<file path="src/rtl/jet_phi_pkg.sv">
// jet_phi_pkg: shared types and helpers for the L2 phi clusterer.
package jet_phi_pkg;
   localparam int DEF_PT_W = 9, DEF_NT_W = 5, DEF_NX_W = 4, DEF_PHI_W = 5;
   typedef enum logic [1:0] {IDLE, RUN, FLUSH} state_t;
   typedef struct packed {
      logic [DEF_NX_W-1:0] nx;
      logic [DEF_NT_W-1:0] nt;
      logic [DEF_PT_W-1:0] pt;
   } bin_t;
   typedef struct packed {
      logic [DEF_NT_W-1:0]  nt;
      logic [DEF_NX_W-1:0]  nx;
      logic [DEF_PHI_W-1:0] phi;
      logic [DEF_PT_W-1:0]  pt;
   } jet_t;
   function automatic logic [31:0] sat_u(input logic [31:0] s, input int w);
      return (s >> w) != 0 ? (32'd1 << w) - 32'd1 : s;
   endfunction
endpackage

</file>
<file path="src/rtl/jet_phi_cluster_sum.sv">
// jet_phi_sum: sums a 3-bin window into a saturated jet word and registers it.
module jet_phi_sum
   import jet_phi_pkg::*;
#(
   parameter int PT_W = 9, NT_W = 5, NX_W = 4, PHI_W = 5
) (
   input  logic                            clk,
   input  logic                            reset,
   input  logic                            centre,
   input  logic                            left_claimed,
   input  logic [NX_W+NT_W+PT_W-1:0]       l_bin,
   input  logic [NX_W+NT_W+PT_W-1:0]       m_bin,
   input  logic [NX_W+NT_W+PT_W-1:0]       r_bin,
   input  logic [PHI_W-1:0]                phi,
   output logic [NT_W+NX_W+PHI_W+PT_W-1:0] jet,
   output logic                            jet_valid
);
   localparam int BW = NX_W + NT_W + PT_W;
   logic [BW-1:0]     l;
   logic [PT_W+1:0]   pt_s;
   logic [NT_W+1:0]   nt_s;
   logic [NX_W+1:0]   nx_s;
   assign l = left_claimed ? '0 : l_bin;
   assign pt_s = (PT_W+2)'(l[PT_W-1:0]) + (PT_W+2)'(m_bin[PT_W-1:0]) + (PT_W+2)'(r_bin[PT_W-1:0]);
   assign nt_s = (NT_W+2)'(l[PT_W +: NT_W]) + (NT_W+2)'(m_bin[PT_W +: NT_W]) + (NT_W+2)'(r_bin[PT_W +: NT_W]);
   assign nx_s = (NX_W+2)'(l[PT_W+NT_W +: NX_W]) + (NX_W+2)'(m_bin[PT_W+NT_W +: NX_W])
               + (NX_W+2)'(r_bin[PT_W+NT_W +: NX_W]);
   always_ff @(posedge clk) begin
      if (reset) begin
         jet       <= '0;
         jet_valid <= 1'b0;
      end else begin
         jet_valid <= centre;
         if (centre)
            jet <= {NT_W'(sat_u(32'(nt_s), NT_W)), NX_W'(sat_u(32'(nx_s), NX_W)), phi,
                    PT_W'(sat_u(32'(pt_s), PT_W))};
      end
   end
endmodule

</file>
<file path="src/rtl/jet_phi_cluster.sv">
// jet_phi_cluster: streaming local-maximum phi clusterer emitting 3-bin jets.
// Define JET_PHI_WRAP_EN for circular phi (bins 0..2 replayed after the last bin).
module jet_phi_cluster
   import jet_phi_pkg::*;
#(
   parameter int NPHI   = 27,
   parameter int PT_W   = 9,
   parameter int NT_W   = 5,
   parameter int NX_W   = 4,
   parameter int MIN_PT = 1,
   parameter int PHI_W  = $clog2(NPHI)
) (
   input  logic                            clk,
   input  logic                            reset,
   input  logic                            in_valid,
   output logic                            in_ready,
   input  logic                            in_last,
   input  logic [PT_W-1:0]                 in_pt,
   input  logic [NT_W-1:0]                 in_nt,
   input  logic [NX_W-1:0]                 in_nx,
   output logic [NT_W+NX_W+PHI_W+PT_W-1:0] jet,
   output logic                            jet_valid,
   output logic                            done,
   output logic                            err
);
   localparam int BW = NX_W + NT_W + PT_W;
`ifdef JET_PHI_WRAP_EN
   localparam int F = 3, EV_MIN = 3;
`else
   localparam int F = 1, EV_MIN = 1;
`endif
   state_t           state;
   logic [PHI_W-1:0] k, cphi;
   logic [1:0]       f;
   logic [BW-1:0]    p1, p2, x, din;
   logic             h1, h2, acc, step, is_c, k_last, f_last;
   assign din      = {in_nx, in_nt, in_pt};
   assign in_ready = state != FLUSH;
   assign acc      = in_valid && in_ready;
   assign step     = acc || state == FLUSH;
   assign k_last   = k == PHI_W'(NPHI - 1);
   assign f_last   = f == 2'(F - 1);
`ifdef JET_PHI_WRAP_EN
   logic [BW-1:0] s [3];
   always_ff @(posedge clk)
      if (acc && k < PHI_W'(3)) s[k[1:0]] <= din;
   assign x = state == FLUSH ? s[f] : din;
`else
   assign x = state == FLUSH ? '0 : din;
`endif
   // p1 holds the candidate centre, p2 its left neighbour, x the incoming right neighbour
   assign cphi = state == FLUSH ? (f == 2'd0 ? PHI_W'(NPHI - 1) : PHI_W'(f - 2'd1)) : k - PHI_W'(1);
   assign is_c = step && (state == FLUSH || int'(k) >= EV_MIN) && int'(p1[PT_W-1:0]) >= MIN_PT
              && p1[PT_W-1:0] > p2[PT_W-1:0] && p1[PT_W-1:0] >= x[PT_W-1:0];
   always_ff @(posedge clk) begin
      if (reset) begin
         state <= IDLE;
         k     <= '0;
         f     <= '0;
         p1    <= '0;
         p2    <= '0;
         h1    <= 1'b0;
         h2    <= 1'b0;
         done  <= 1'b0;
         err   <= 1'b0;
      end else begin
         done <= 1'b0;
         err  <= acc && (in_last != k_last);
         if (step) begin
            p2 <= p1;
            p1 <= x;
            h2 <= h1;
            h1 <= is_c;
         end
         if (acc) begin
            state <= k_last ? FLUSH : RUN;
            k     <= k_last ? '0 : k + PHI_W'(1);
         end
         if (state == FLUSH) begin
            f <= f_last ? 2'd0 : f + 2'd1;
            if (f_last) begin
               state <= IDLE;
               done  <= 1'b1;
               p1    <= '0;
               p2    <= '0;
               h1    <= 1'b0;
               h2    <= 1'b0;
            end
         end
      end
   end
   jet_phi_sum #(.PT_W(PT_W), .NT_W(NT_W), .NX_W(NX_W), .PHI_W(PHI_W)) u_sum (
      .clk         (clk),
      .reset       (reset),
      .centre      (is_c),
      .left_claimed(h2),
      .l_bin       (p2),
      .m_bin       (p1),
      .r_bin       (x),
      .phi         (cphi),
      .jet         (jet),
      .jet_valid   (jet_valid)
   );
endmodule
</file>
<file path="config.mk">
export PLATFORM = asap7
export DESIGN_NAME = jet_phi_cluster
export DESIGN_NICKNAME = d
export VERILOG_FILES = /design/src/rtl/jet_phi_pkg.sv /design/src/rtl/jet_phi_cluster_sum.sv /design/src/rtl/jet_phi_cluster.sv
export SDC_FILE = /design/constraint.sdc
export NUM_CORES = 1
export LEC_CHECK = 0
export BUFFER_PORTS_ARGS = -buffer_cell BUFx4_ASAP7_75t_R
export CELL_PAD_IN_SITES_DETAIL_PLACEMENT = 2
export CELL_PAD_IN_SITES_GLOBAL_PLACEMENT = 2
export CORE_UTILIZATION = 36
export CORNER = BC
export CTS_CLUSTER_DIAMETER = 10
export DETAILED_ROUTE_END_ITERATION = 6
export PLACE_DENSITY_LB_ADDON = 0.12
export SYNTH_ARGS = -nofsm -noshare
export SYNTH_HDL_FRONTEND = slang
export SYNTH_HIERARCHICAL = 1
export SYNTH_MINIMUM_KEEP_SIZE = 0
export SYNTH_SLANG_ARGS = --single-unit
</file>
<file path="constraint.sdc">
# times in ps, capacitances in fF
create_clock -name clk -period 395 [get_ports clk]
set_clock_uncertainty 20 [all_clocks]
set_input_delay 19.75 -clock clk [delete_from_list [all_inputs] [get_ports clk]]
set_output_delay 19.75 -clock clk [all_outputs]
set_load 1 [all_outputs]
</file>
Word-level counts from Yosys, hierarchy flattened

Cells that the tools add are included.
Widths: inputs -> output; s select.

Flip-flop bits (word level): 73
Input port bits: 22
Logic and storage cells: 69
Output and inout port bits: 27

Mux-type cells: 26
Add/subtract/negate cells: 10
Reductions and logical operators: 13
Equality and inequality tests: 4
Order comparisons: 4
Bitwise logic cells: 1

Operators with widths:

| operator            | number |
|---|---|
| $mux 18             | 8 |
| $reduce_bool 32->1  | 3 |
| $mux 5              | 4 |
| $add 10x9->11       | 1 |
| $add 9x9->10        | 1 |
| $mux 2              | 5 |
| $ge 9x1->1 const B  | 1 |
| $ge 9x9->1          | 1 |
| $gt 9x9->1          | 1 |
| $mux 9              | 1 |
| $add 6x5->7         | 1 |
| $mux 1              | 7 |
| $add 5x4->6         | 1 |
| $add 5x5->6         | 1 |
| $logic_and 1x1->1   | 6 |
| $add 4x4->5         | 1 |
| $add 5x1->5 const B | 1 |
| $eq 5x5->1 const B  | 1 |
| $ge 5x1->1 const B  | 1 |
| $sub 5x1->5 const B | 1 |
| $mux 4              | 1 |
| $sub 2x1->3 const B | 1 |
| $add 2x1->2 const B | 1 |
| $eq 2x2->1 const B  | 1 |
| 6 further kinds     | 7 |

Logic depth before layout (Yosys ltp)

Gate-level depths: netlist of run 1.

Depth in word-level cells: 10
Mapped depth: 18
Mapped depth without buffers: 15

Modules after synthesis

Netlist of run 1, hierarchy kept.

Modules (own cells, without submodules):

| module          | sequential area each (µm²) | cells an instance | area each (µm²) | times used |
|---|---|---|---|---|
| jet_phi_cluster | 14.288                     | 328               | 41.961          | 1 |
| jet_phi_sum     | 6.998                      | 207               | 26.594          | 1 |

Worst setup path after synthesis of run 1

Ideal clock, no wire load.

Path type: reg-to-reg
Start point: reg state[1]
End point: reg u_sum.jet[0]
Period minus slack after synthesis: 400.9 ps
Required time: 361.8 ps
Stages on the path, launching flop included: 17
Buffers on the path: 3
Setup slack: -5.9 ps
Arrival: 367.7 ps
Library setup time: 13.2 ps
Path through: DFFHQNx1 > INVx3 > AND2x4 > INVx3 > BUFx2 > BUFx2 > AND2x2 > FAx1 > OR2x2 > FAx1 > INVx1 > MAJx2 > MAJx2 > OA22x2 > OA21x2 > BUFx3 > AOI221x1

Longest elaborated chain between the ends: 7
Elaborated cells between the ends (all ways): 14
Those cells by class: add/sub: 1; order compare: 1; eq/ne: 2; mux: 2; reduce/logical: 8

RTL lines:

| item                            | line                      | source |
|---|---|---|
| start, declared                 | jet_phi_cluster.sv:32     | `state_t state;` |
| start signal, assigned          | jet_phi_cluster.sv:76     | `state <= k_last ? FLUSH : RUN;` |
| $ne 2x2->1                      | jet_phi_cluster.sv:38     | `assign in_ready = state != FLUSH;` |
| named net in_ready              | jet_phi_cluster.sv:16     | `output logic in_ready,` |
| $logic_and 1x1->1               | jet_phi_cluster.sv:39     | `assign acc = in_valid && in_ready;` |
| $logic_or 1x1->1                | jet_phi_cluster.sv:40     | `assign step = acc \|\| state == FLUSH;` |
| $logic_and 1x1->1 (2 in series) | jet_phi_cluster.sv:53     | `assign is_c = step && (state == FLUSH \|\| int'(k) >= EV_MIN) && int'(p1[PT_W-1:0]) >= MIN_PT` |
| $logic_and 1x1->1 (2 in series) | jet_phi_cluster.sv:54     | `&& p1[PT_W-1:0] > p2[PT_W-1:0] && p1[PT_W-1:0] >= x[PT_W-1:0];` |
| end signal, assigned            | jet_phi_cluster_sum.sv:35 | `jet <= {NT_W'(sat_u(32'(nt_s), NT_W)), NX_W'(sat_u(32'(nx_s), NX_W)), phi,` |
| end, declared                   | jet_phi_cluster_sum.sv:15 | `output logic [NT_W+NX_W+PHI_W+PT_W-1:0] jet,` |

The timed path passes the listed nets, and every way through them passes these cells.
A chain may end at the register's enable or synchronous reset.

Worst setup path in the final report of run 1

Start point: reg state[1]
End point: reg u_sum.jet[1]

Elaborated cells between the ends (all ways): 14
Those cells by class: add/sub: 1; order compare: 1; eq/ne: 2; mux: 2; reduce/logical: 8

RTL lines:

| item               | line                      | source |
|---|---|---|
| $eq 2x2->1 (*)     | jet_phi_cluster.sv:49     | `assign x = state == FLUSH ? '0 : din;` |
| $mux 18 (*)        | jet_phi_cluster.sv:49     |  |
| named net x[1]     | jet_phi_cluster.sv:35     | `logic [BW-1:0] p1, p2, x, din;` |
| $add 10x9->11      | jet_phi_cluster_sum.sv:24 | `assign pt_s = (PT_W+2)'(l[PT_W-1:0]) + (PT_W+2)'(m_bin[PT_W-1:0]) + (PT_W+2)'(r_bin[PT_W-1:0]);` |
| $reduce_bool 32->1 | jet_phi_pkg.sv:17         | `return (s >> w) != 0 ? (32'd1 << w) - 32'd1 : s;` |
| $mux 9             | jet_phi_pkg.sv:17         |  |

The timed path passes the listed nets; every way through them passes the cells marked *.

==> results of run 1 <==
worst paths after layout:
path | end | slack, ps | cells past startpoint
worst min-delay path | err$_SDFF_PP0_ | 2 | 4
worst min register to register | u_sum/jet[2]$_SDFFE_PP0P_ | 21 | 1
worst max-delay path | u_sum/jet[1]$_SDFFE_PP0P_ | 14 | 13
worst max register to register | u_sum/jet[1]$_SDFFE_PP0P_ | 14 | 13
cell type report:
| type | instances | area, um2 |
|---|---|---|
| Clock inverter | 5 | 0.452 |
| Tap cell | 100 | 2.92 |
| Sequential cell | 73 | 21.3 |
| Multi-Input combinational cell | 331 | 39.7 |
| Clock buffer | 11 | 1.27 |
| Inverter | 102 | 4.61 |
| Fill cell | 1186 | 106 |
| Timing Repair Buffer | 111 | 9.65 |
layer usage:
layer  wire [um]  vias up  part of all wire (%)
M7             0        -                     0
M6             0        0                     0
M5            41        0                   2.7
M4            50       43                   3.3
M3           758      111                    50
M2           678     2738                    44
M1             -     1899                     -
cell families (layout without fill, tap and decap cells):
family / after synthesis / count (layout) / synth area share [%]
xor gates and xnor gates: 28 / 28 / 6.72
and+or+nand+nor: 150 / 150 / 20.3
buffers and inverters: 131 / 229 / 11.0
AOI/OAI and AO/OA: 124 / 124 / 23.2
adders and majority gates: 29 / 29 / 7.78
DFF: 73 / 73 / 31.1
cell usage in the layout (no fill, tap or decap), drive strengths merged:
master,count
AO21,15
OA22,3
NOR2,7
NAND2,41
OR4,3
AOI221,12
OR3,7
AO221,2
AND2,62
BUF,122
AND3,12
FA,21
XOR2,11
AOI21,4
AND5,3
OA222,3
OR2,8
DFFHQN,73
OAI22,21
XNOR2,17
OAI21,1
AOI22,1
OA21,23
NAND3,2
AO22,5
AND4,3
MAJ,8
AO222,2
OA211,32
INV,107
OR5,2
worst min-delay path, delay by kind of cell:
kind	cells	cell delay, ps
and+or+nand+nor	2	33
buffers and inverters	2	29
timing repair:
action	CTS	global route
endpoints found under the hold margin	39	0
setup buffers	0	1
hold buffers	52	0
endpoints found under the setup margin	0	9
resized for setup	0	0
state kept, by name, indices dropped and copies added, names as in the netlist:
name,flops
p1,18
h2,1
done,1
k,5
p2,18
state,2
u_sum/jet_valid,1
err,1
h1,1
f,2
u_sum/jet,23
through the flow:
step                util (%)  instance area, um2  setup WS, ps  hold WS, ps  cells
finish                  43.0                79.9          14.2         2.11    733
global route            43.0                79.9         0.141       0.0236    733
CTS                     43.0                79.9          14.1        0.187    732
detailed placement      40.0                74.3          20.8         20.8    664
global placement        40.0                74.3          27.9         21.4    664
floorplan                  -                68.6          2.21        -3.93    535
power by group through the flow:
stage	Combinational [mW]	Sequential (mW)	Clock, mW
2_1_floorplan	0.171	0.313	0
3_3_place_gp	0.190	0.320	0
3_5_place_dp	0.192	0.320	0
4_1_cts	0.204	0.309	0.203
5_1_grt	0.214	0.310	0.211
6_report	0.204	0.309	0.199
==> metrics.yaml, run 1 <==
status:
  status: "complete, no violations"
cts:
  path_clk_slew_ps: 19
  cts_tree: "done"
  htreeDepth: 3
  cts_sinks: 73
  cts-buffers-inserted: 9
  cts-root-buf: "BUFx4"
  clock_latency_ps: 48
  max-clock-path-buffers: 2
power:
  power.switching_mw: 0.222
  combPwrFrac_pct: 28.6
  total_leakage_power_nw: 52.7
  p_seq_share_pct: 43.4
  pwr_density_cell_nw_per_um2: 8910
  clkPwrFrac_pct: 28.0
  total_power_mw: 0.712
  internal-power_mw: 0.491
  switching_share_pct: 31.1
  peakVddDrop_mv: 2.06
synth:
  yosysUniqueCellTypes: 44
  seq_area_frac_synth_pct: 31.1
  yosysMostFrequentCell: "INVx1"
  synth_area_leaders: "DFFHQNx1, AND2x2, FAx1, INVx1, OA211x2"
  synth_top_area_share_pct: 31.1
  synth_nets: 578
  avgSynthCellArea_um2: 0.128
  synthCells: 535
  netlist_top_cells_count: "INVx1, DFFHQNx1, AND2x2"
  syn_area_um2: 68.6
  synth_top_area_cell: "DFFHQNx1"
  ys_ff_latch: 73
  yosysWarnings: 33
  synthArstFlopShare_pct: 0
  synth-main-ff-cell: "DFFHQNx1"
setup_path:
  cp.arrival_ps: 396
  critical-path-top-delay-family: "adder cells"
  path_buf_inv: 3
  slowest_delay_ps: 54
  end_kind: "flip-flop"
  critPathKind: "flip-flop to flip-flop"
  cp_slowest_cell: "DFFHQNx2"
  critPathLaunchType: "flip-flop"
  required_ps: 410
  crit_path_max_fanout: 11
  cp_cell_sequence: "INVx3 -> AND2x4 -> INVx3 -> AND2x2 -> FAx1 -> OR2x2 -> FAx1 -> INVx1 -> MAJx2 -> MAJx2 -> OA22x2 -> OA21x2 -> AOI221x1"
  worstSetupStartpoint: "state[1]$_SDFF_PP0_"
  r2r-start: "state[1]$_SDFF_PP0_"
global_route:
  grt_use_total_pct: 7.78
  first_global_vias: 5030
  grt.m2_usage_pct: 17.7
  m3_usage_pct: 16.3
  grt_busiest_layer: "M2"
  grt-ovfl-total: 0
  grt_start_max_net_pins: 37
  grtUsagem4_pct: 1.54
  grt_pass1_wl_um: 2460
timing:
  slew_headroom_pct: 68.8
  slew_viol_final: 0
  layout_min_cycle_time_ps: 381
  setup_violations: 0
  tns_ps: 0
  hold_viol: 0
  rsz0062_at_grt: "false"
  fmax_mhz: 2630
  min_period_over_period_pct: 96.4
  tightest_slew_ps: 99.8
floorplanning:
  die_area_um2: 250
  rows: 50
  die_height_um: 15.8
  ios: 49
  core_area_um2: 186
  die_w_um: 15.8
  initial_core_util_pct: 36.9
place:
  place_hpwl_um: 1110
  port-buffer-count: 48
  gp_congestion: 0.537
route:
  avgRoutedWirePerCell_um: 2.08
  num_vias: 4791
  antenna_left: 0
  drt_iter0_markers: 98
  drtPass1Iterations: 3
  drc: 0
  vias_per_cell: 6.54
  wl_um: 1530
job:
  cap_violations: 0
final_layout:
  drive_above_1_share_pct: 47.4
  nNetsFinal: 671
  area_delta_synth_final_pct: 16.6
  diodes: 0
min_path:
  worst_hold_startpoint: "in_valid"
  hold_class: "primary input to flip-flop"
No activity file was read; power rests on OpenSTA's default activity.
==> run 2, diff against run 1 <==
--- a/config.mk
+++ b/config.mk
@@ -10,6 +10,7 @@
 export CELL_PAD_IN_SITES_GLOBAL_PLACEMENT = 2
 export CORE_UTILIZATION = 36
 export CORNER = BC
+export CTS_BUF_LIST = BUFx4_ASAP7_75t_R BUFx8_ASAP7_75t_R BUFx16f_ASAP7_75t_R
 export CTS_CLUSTER_DIAMETER = 10
 export DETAILED_ROUTE_END_ITERATION = 6
 export PLACE_DENSITY_LB_ADDON = 0.12
==> metrics.yaml, run 2 (synthesized netlist as in run 1, its figures left out) <==
cts:
  cts_tree: "done"
  cts_sinks: 73
  htreeDepth: 3
  max-clock-path-buffers: 2
  cts_resized: 0
  cts-buffers-inserted: 9
  clock_latency_ps: 48
  cts-root-buf: "BUFx4"
  path_clk_slew_ps: 19
final_layout:
  final_common_cell: "INVx1"
  final_cell_mix: "INVx1, DFFHQNx1, AND2x2, BUFx4, BUFx2"
  reg_top3: "u_sum/jet x23, p1 x18, p2 x18"
  largest_register: "u_sum/jet"
  area_delta_synth_final_pct: 16.5
  diodes: 0
  fin_area_um2: 79.9
  nNetsFinal: 672
  drive_above_1_share_pct: 47.5
  largest_reg_flops: 23
global_route:
  first_global_vias: 5034
  grt_use_total_pct: 7.79
  grt_start_max_net_pins: 37
  grt-ovfl-total: 0
  grt_pass1_wl_um: 2460
floorplanning:
  initial_core_util_pct: 36.9
  core_area_um2: 186
  die_area_um2: 250
  ios: 49
  die_w_um: 15.8
  die_height_um: 15.8
  rows: 50
place:
  port-buffer-count: 48
  gp_congestion: 0.537
  place_area_um2: 74.3
  place_hpwl_um: 1110
setup_path:
  critPathKind: "flip-flop to flip-flop"
  critPathLaunchType: "flip-flop"
  end_kind: "flip-flop"
  cp.arrival_ps: 396
  rrSetupSlack_ps: 14
  required_ps: 410
  crit_path_max_fanout: 11
power:
  pwr_density_cell_nw_per_um2: 8780
  peakVddDrop_mv: 2.12
  total_leakage_power_nw: 52.6
timing:
  rsz0062_at_grt: "false"
  setup_violations: 0
  layout_min_cycle_time_ps: 381
  fmax_mhz: 2630
  tightest_slew_ps: 99.8
  min_period_over_period_pct: 96.4
  slew_headroom_pct: 68.8
  slew_viol_final: 0
  hold_viol: 0
  tns_ps: 0
  timing.hold.ws_ps: 2.17
route:
  wl_m2_um: 676
  wl_um: 1530
  avgRoutedWirePerCell_um: 2.08
  m4WireLength_um: 51
  drt_iter0_markers: 91
  num_vias: 4757
  drc: 0
  m3_length_um: 760
  antenna_left: 0
  vias_per_cell: 6.48
  drtPass1Iterations: 3
min_path:
  hold_class: "primary input to flip-flop"
job:
  cap_violations: 0
status:
  status: "complete, no violations"
## run 2: cell count changes in the layout (fill, tap and decap cells not counted), sizes merged
cell | previous run | this run
INV | 107 | 108
## run 2: path summary, 6_finish.rpt
check | startpoint | end | cells past startpoint
min | in_pt[1] | p1[1]$_SDFF_PP0_ | 4
max | state[1]$_SDFF_PP0_ | u_sum/jet[1]$_SDFFE_PP0P_ | 13
min reg2reg | u_sum/jet[2]$_SDFFE_PP0P_ | u_sum/jet[2]$_SDFFE_PP0P_ | 1
max reg2reg | state[1]$_SDFF_PP0_ | u_sum/jet[1]$_SDFFE_PP0P_ | 13
## run 2: report_power, final
group	internal, mW	switching (mW)	leakage, nW
Sequential	0.292	0.0173	12.0
Clock	0.0754	0.113	1.21
Combinational	0.113	0.0912	39.4
Total	0.480	0.221	52.6
## run 2: timing repair
action                                  in CTS  in global routing
setup buffers                                0                  1
endpoints found under the setup margin       0                  9
hold buffers                                52                  1
endpoints found under the hold margin       39                  1
## run 2: layout make-up
| cell class | instances | area, um2 |
|---|---|---|
| Clock buffer | 10 | 1.09 |
| Clock inverter | 6 | 0.510 |
| Fill cell | 1185 | 106 |
| Inverter | 102 | 4.61 |
| Multi-Input combinational cell | 331 | 39.7 |
| Sequential cell | 73 | 21.3 |
| Tap cell | 100 | 2.92 |
| Timing Repair Buffer | 112 | 9.72 |
## run 2: layer usage
metal / part of all wire [%] / track usage (%) / up-vias
M1: - / - / 1900
M2: 44 / 17.7 / 2698
M3: 50 / 16.3 / 116
M4: 3.3 / 1.48 / 43
M5: 2.7 / 2.28 / 0
M6: 0 / 0 / 0
M7: 0 / 0 / -
## run 2: worst max-delay path: stages (launching register included)
cell      delay [ps]
DFFHQNx2          54
INVx3             11
AND2x4            22
INVx3             11
AND2x2            18
FAx1              52
OR2x2             28
FAx1              23
INVx1             13
MAJx2             23
MAJx2             22
OA22x2            21
OA21x2            29
AOI221x1          15
## run 2: metrics by stage
stage / power, mW / utilization, % / std cells / setup slack [ps]
finish: 0.701 / 43.0 / 734 / 14.3
detailed placement: 0.512 / 40.0 / 664 / 20.8
global route: 0.724 / 43.0 / 734 / 0.109
global placement: 0.510 / 40.0 / 664 / 27.9
floorplan: 0.483 / - / 535 / 2.21
CTS: 0.705 / 42.9 / 732 / 14.1
==> run 3, diff against run 2 <==
--- a/config.mk
+++ b/config.mk
@@ -16,6 +16,4 @@
 export PLACE_DENSITY_LB_ADDON = 0.12
 export SYNTH_ARGS = -nofsm -noshare
 export SYNTH_HDL_FRONTEND = slang
-export SYNTH_HIERARCHICAL = 1
-export SYNTH_MINIMUM_KEEP_SIZE = 0
 export SYNTH_SLANG_ARGS = --single-unit
==> metrics.yaml, run 3 <==
cts:
  cts_tree: "done"
  path_clk_slew_ps: 18
  max-clock-path-buffers: 2
  cts-buffers-inserted: 9
  cts_sinks: 73
  htreeDepth: 3
  cts-root-buf: "BUFx4"
  clock_latency_ps: 48
power:
  total_power_mw: 0.725
  peakVddDrop_mv: 1.97
  total_leakage_power_nw: 50.7
  pwr_density_cell_nw_per_um2: 9320
floorplanning:
  core_area_um2: 178
  die_w_um: 15.5
  rows: 49
  ios: 49
  initial_core_util_pct: 37.0
  die_area_um2: 241
  die_height_um: 15.5
timing:
  fin_ws_ps: 17.4
  setup_violations: 0
  fmax_mhz: 2650
  tns_ps: 0
  rsz0062_at_grt: "false"
  min_period_over_period_pct: 95.6
  layout_min_cycle_time_ps: 378
  tightest_slew_ps: 130
  slew_viol_final: 0
  slew_headroom_pct: 59.3
  hold_viol: 0
job:
  cap_violations: 0
route:
  drtPass1Iterations: 3
  avgRoutedWirePerCell_um: 2.30
  num_vias: 4866
  m3_length_um: 829
  vias_per_cell: 6.96
  antenna_left: 0
  wl_um: 1610
  m4WireLength_um: 79
  drt_iter0_markers: 109
  drc: 0
  wl_m2_um: 665
final_layout:
  nNetsFinal: 639
  post-route-util_pct: 43.7
  drive_above_1_share_pct: 44.6
  fin_area_um2: 77.7
  final_cell_mix: "INVx1, DFFHQNx1, BUFx4, BUFx2, AND2x2"
  diodes: 0
  largest_register: "u_sum.jet"
  largest_reg_flops: 23
  final_common_cell: "INVx1"
  area_delta_synth_final_pct: 18.1
  reg_top3: "u_sum.jet x23, p1 x18, p2 x18"
  fill_cells: 1128
synth:
  synth-main-ff-cell: "DFFHQNx1"
  synth_top_area_share_pct: 32.4
  synth_area_leaders: "DFFHQNx1, FAx1, AND2x2, INVx1, XNOR2x2"
  yosysUniqueCellTypes: 44
  syn_area_um2: 65.8
  seq_area_frac_synth_pct: 32.4
  ys_ff_latch: 73
  yosysWarnings: 1
  synthCells: 499
  synth_top_area_cell: "DFFHQNx1"
  netlist_top_cells_count: "INVx1, DFFHQNx1, AND2x2"
  avgSynthCellArea_um2: 0.132
  yosysMostFrequentCell: "INVx1"
  synth_nets: 542
  synthArstFlopShare_pct: 0
setup_path:
  critPathKind: "flip-flop to flip-flop"
  end_kind: "flip-flop"
  critPathLaunchType: "flip-flop"
  required_ps: 410
  cp.arrival_ps: 393
  crit_path_max_fanout: 9
place:
  port-buffer-count: 48
  place_area_um2: 72.0
  gp_congestion: 0.553
  place_ws_ps: 17.7
  place_hpwl_um: 1140
global_route:
  grt_start_max_net_pins: 24
  first_global_vias: 5002
  grt-ovfl-total: 0
  grt_use_total_pct: 8.44
  grt_pass1_wl_um: 2570
status:
  status: "complete, no violations"
min_path:
  hold_class: "primary input to flip-flop"
-- run 3: changes by cell type in the layout (fill, tap and decap cells not counted), moves of 10 or more --
cell     before  now
AND2x2       57   41
AO32x1        0   26
INVx1        94   82
NAND2x1      40   23
OA211x2      32   18
OA21x2       23   12
OAI22x1      21    7
XNOR2x2      11   21
-- run 3: cell families after synthesis --
| logic type | count (synthesis) | share of synthesized area (%) |
|---|---|---|
| AO/OA/AOI/OAI | 129 | 25.7 |
| AND/OR/NAND/NOR | 120 | 16.6 |
| buffers and inverters | 118 | 10.1 |
| adder cells (fa/ha/maj) | 32 | 8.71 |
| XOR/XNOR | 27 | 6.63 |
| flip-flops | 73 | 32.4 |
-- run 3: routing by layer --
layer  vias to the layer above  share of wire [%]  global-route usage, %
M7                           -                  0                      0
M6                           0                  0                      0
M5                           0                2.2                   2.18
M4                          34                4.9                   1.72
M3                         153                 51                   18.0
M2                        2824                 41                   18.8
M1                        1855                  -                      -
-- run 3: stage by stage --
step / hold slack (ps) / std cells
2_1_floorplan: 2.38 / 499
3_3_place_gp: 20.6 / 625
3_5_place_dp: 20.6 / 625
4_1_cts: 1.67 / 699
5_1_grt: 1.66 / 699
6_report: 4.31 / 699
-- run 3: worst paths after layout --
kind	startpoint	to	slack, ps	depth (start not counted)
setup / recovery	state[0]$_SDFF_PP0_	u_sum.jet[8]$_SDFFE_PP0P_	17	10
hold reg to reg	u_sum.jet[15]$_SDFFE_PP0P_	u_sum.jet[15]$_SDFFE_PP0P_	21	1
setup reg to reg	state[0]$_SDFF_PP0_	u_sum.jet[8]$_SDFFE_PP0P_	17	10
hold / removal	in_pt[1]	p1[1]$_SDFF_PP0_	4	4
-- run 3: layout make-up --
type,instances,area (um2),area share [%]
Tap cell,98,2.86,3.68
Sequential cell,73,21.3,27.4
Clock inverter,3,0.204,0.263
Clock buffer,13,1.33,1.71
Inverter,85,3.82,4.91
Timing Repair Buffer,119,10.3,13.2
Multi-Input combinational cell,308,38.0,48.8
-- run 3: repair_timing --
action / CTS / global route
setup buffers: 0 / 0
hold buffers: 58 / 0
resized for setup: 0 / 0
hold endpoints to repair: 37 / 0
-- run 3: worst max-delay path: stages (launching register included) --
cell      delay (ps)
DFFHQNx1          49
AND2x4            26
INVx5             10
AND2x2            18
FAx1              95
MAJx2             43
OA221x2           30
MAJx2             21
MAJx2             21
XNOR2x2           19
AOI221x1          10
-- run 3: report_power, final --
| group | internal [mW] | switching, mW |
|---|---|---|
| logic | 0.121 | 0.113 |
| clock network | 0.0815 | 0.101 |
| registers | 0.296 | 0.0119 |
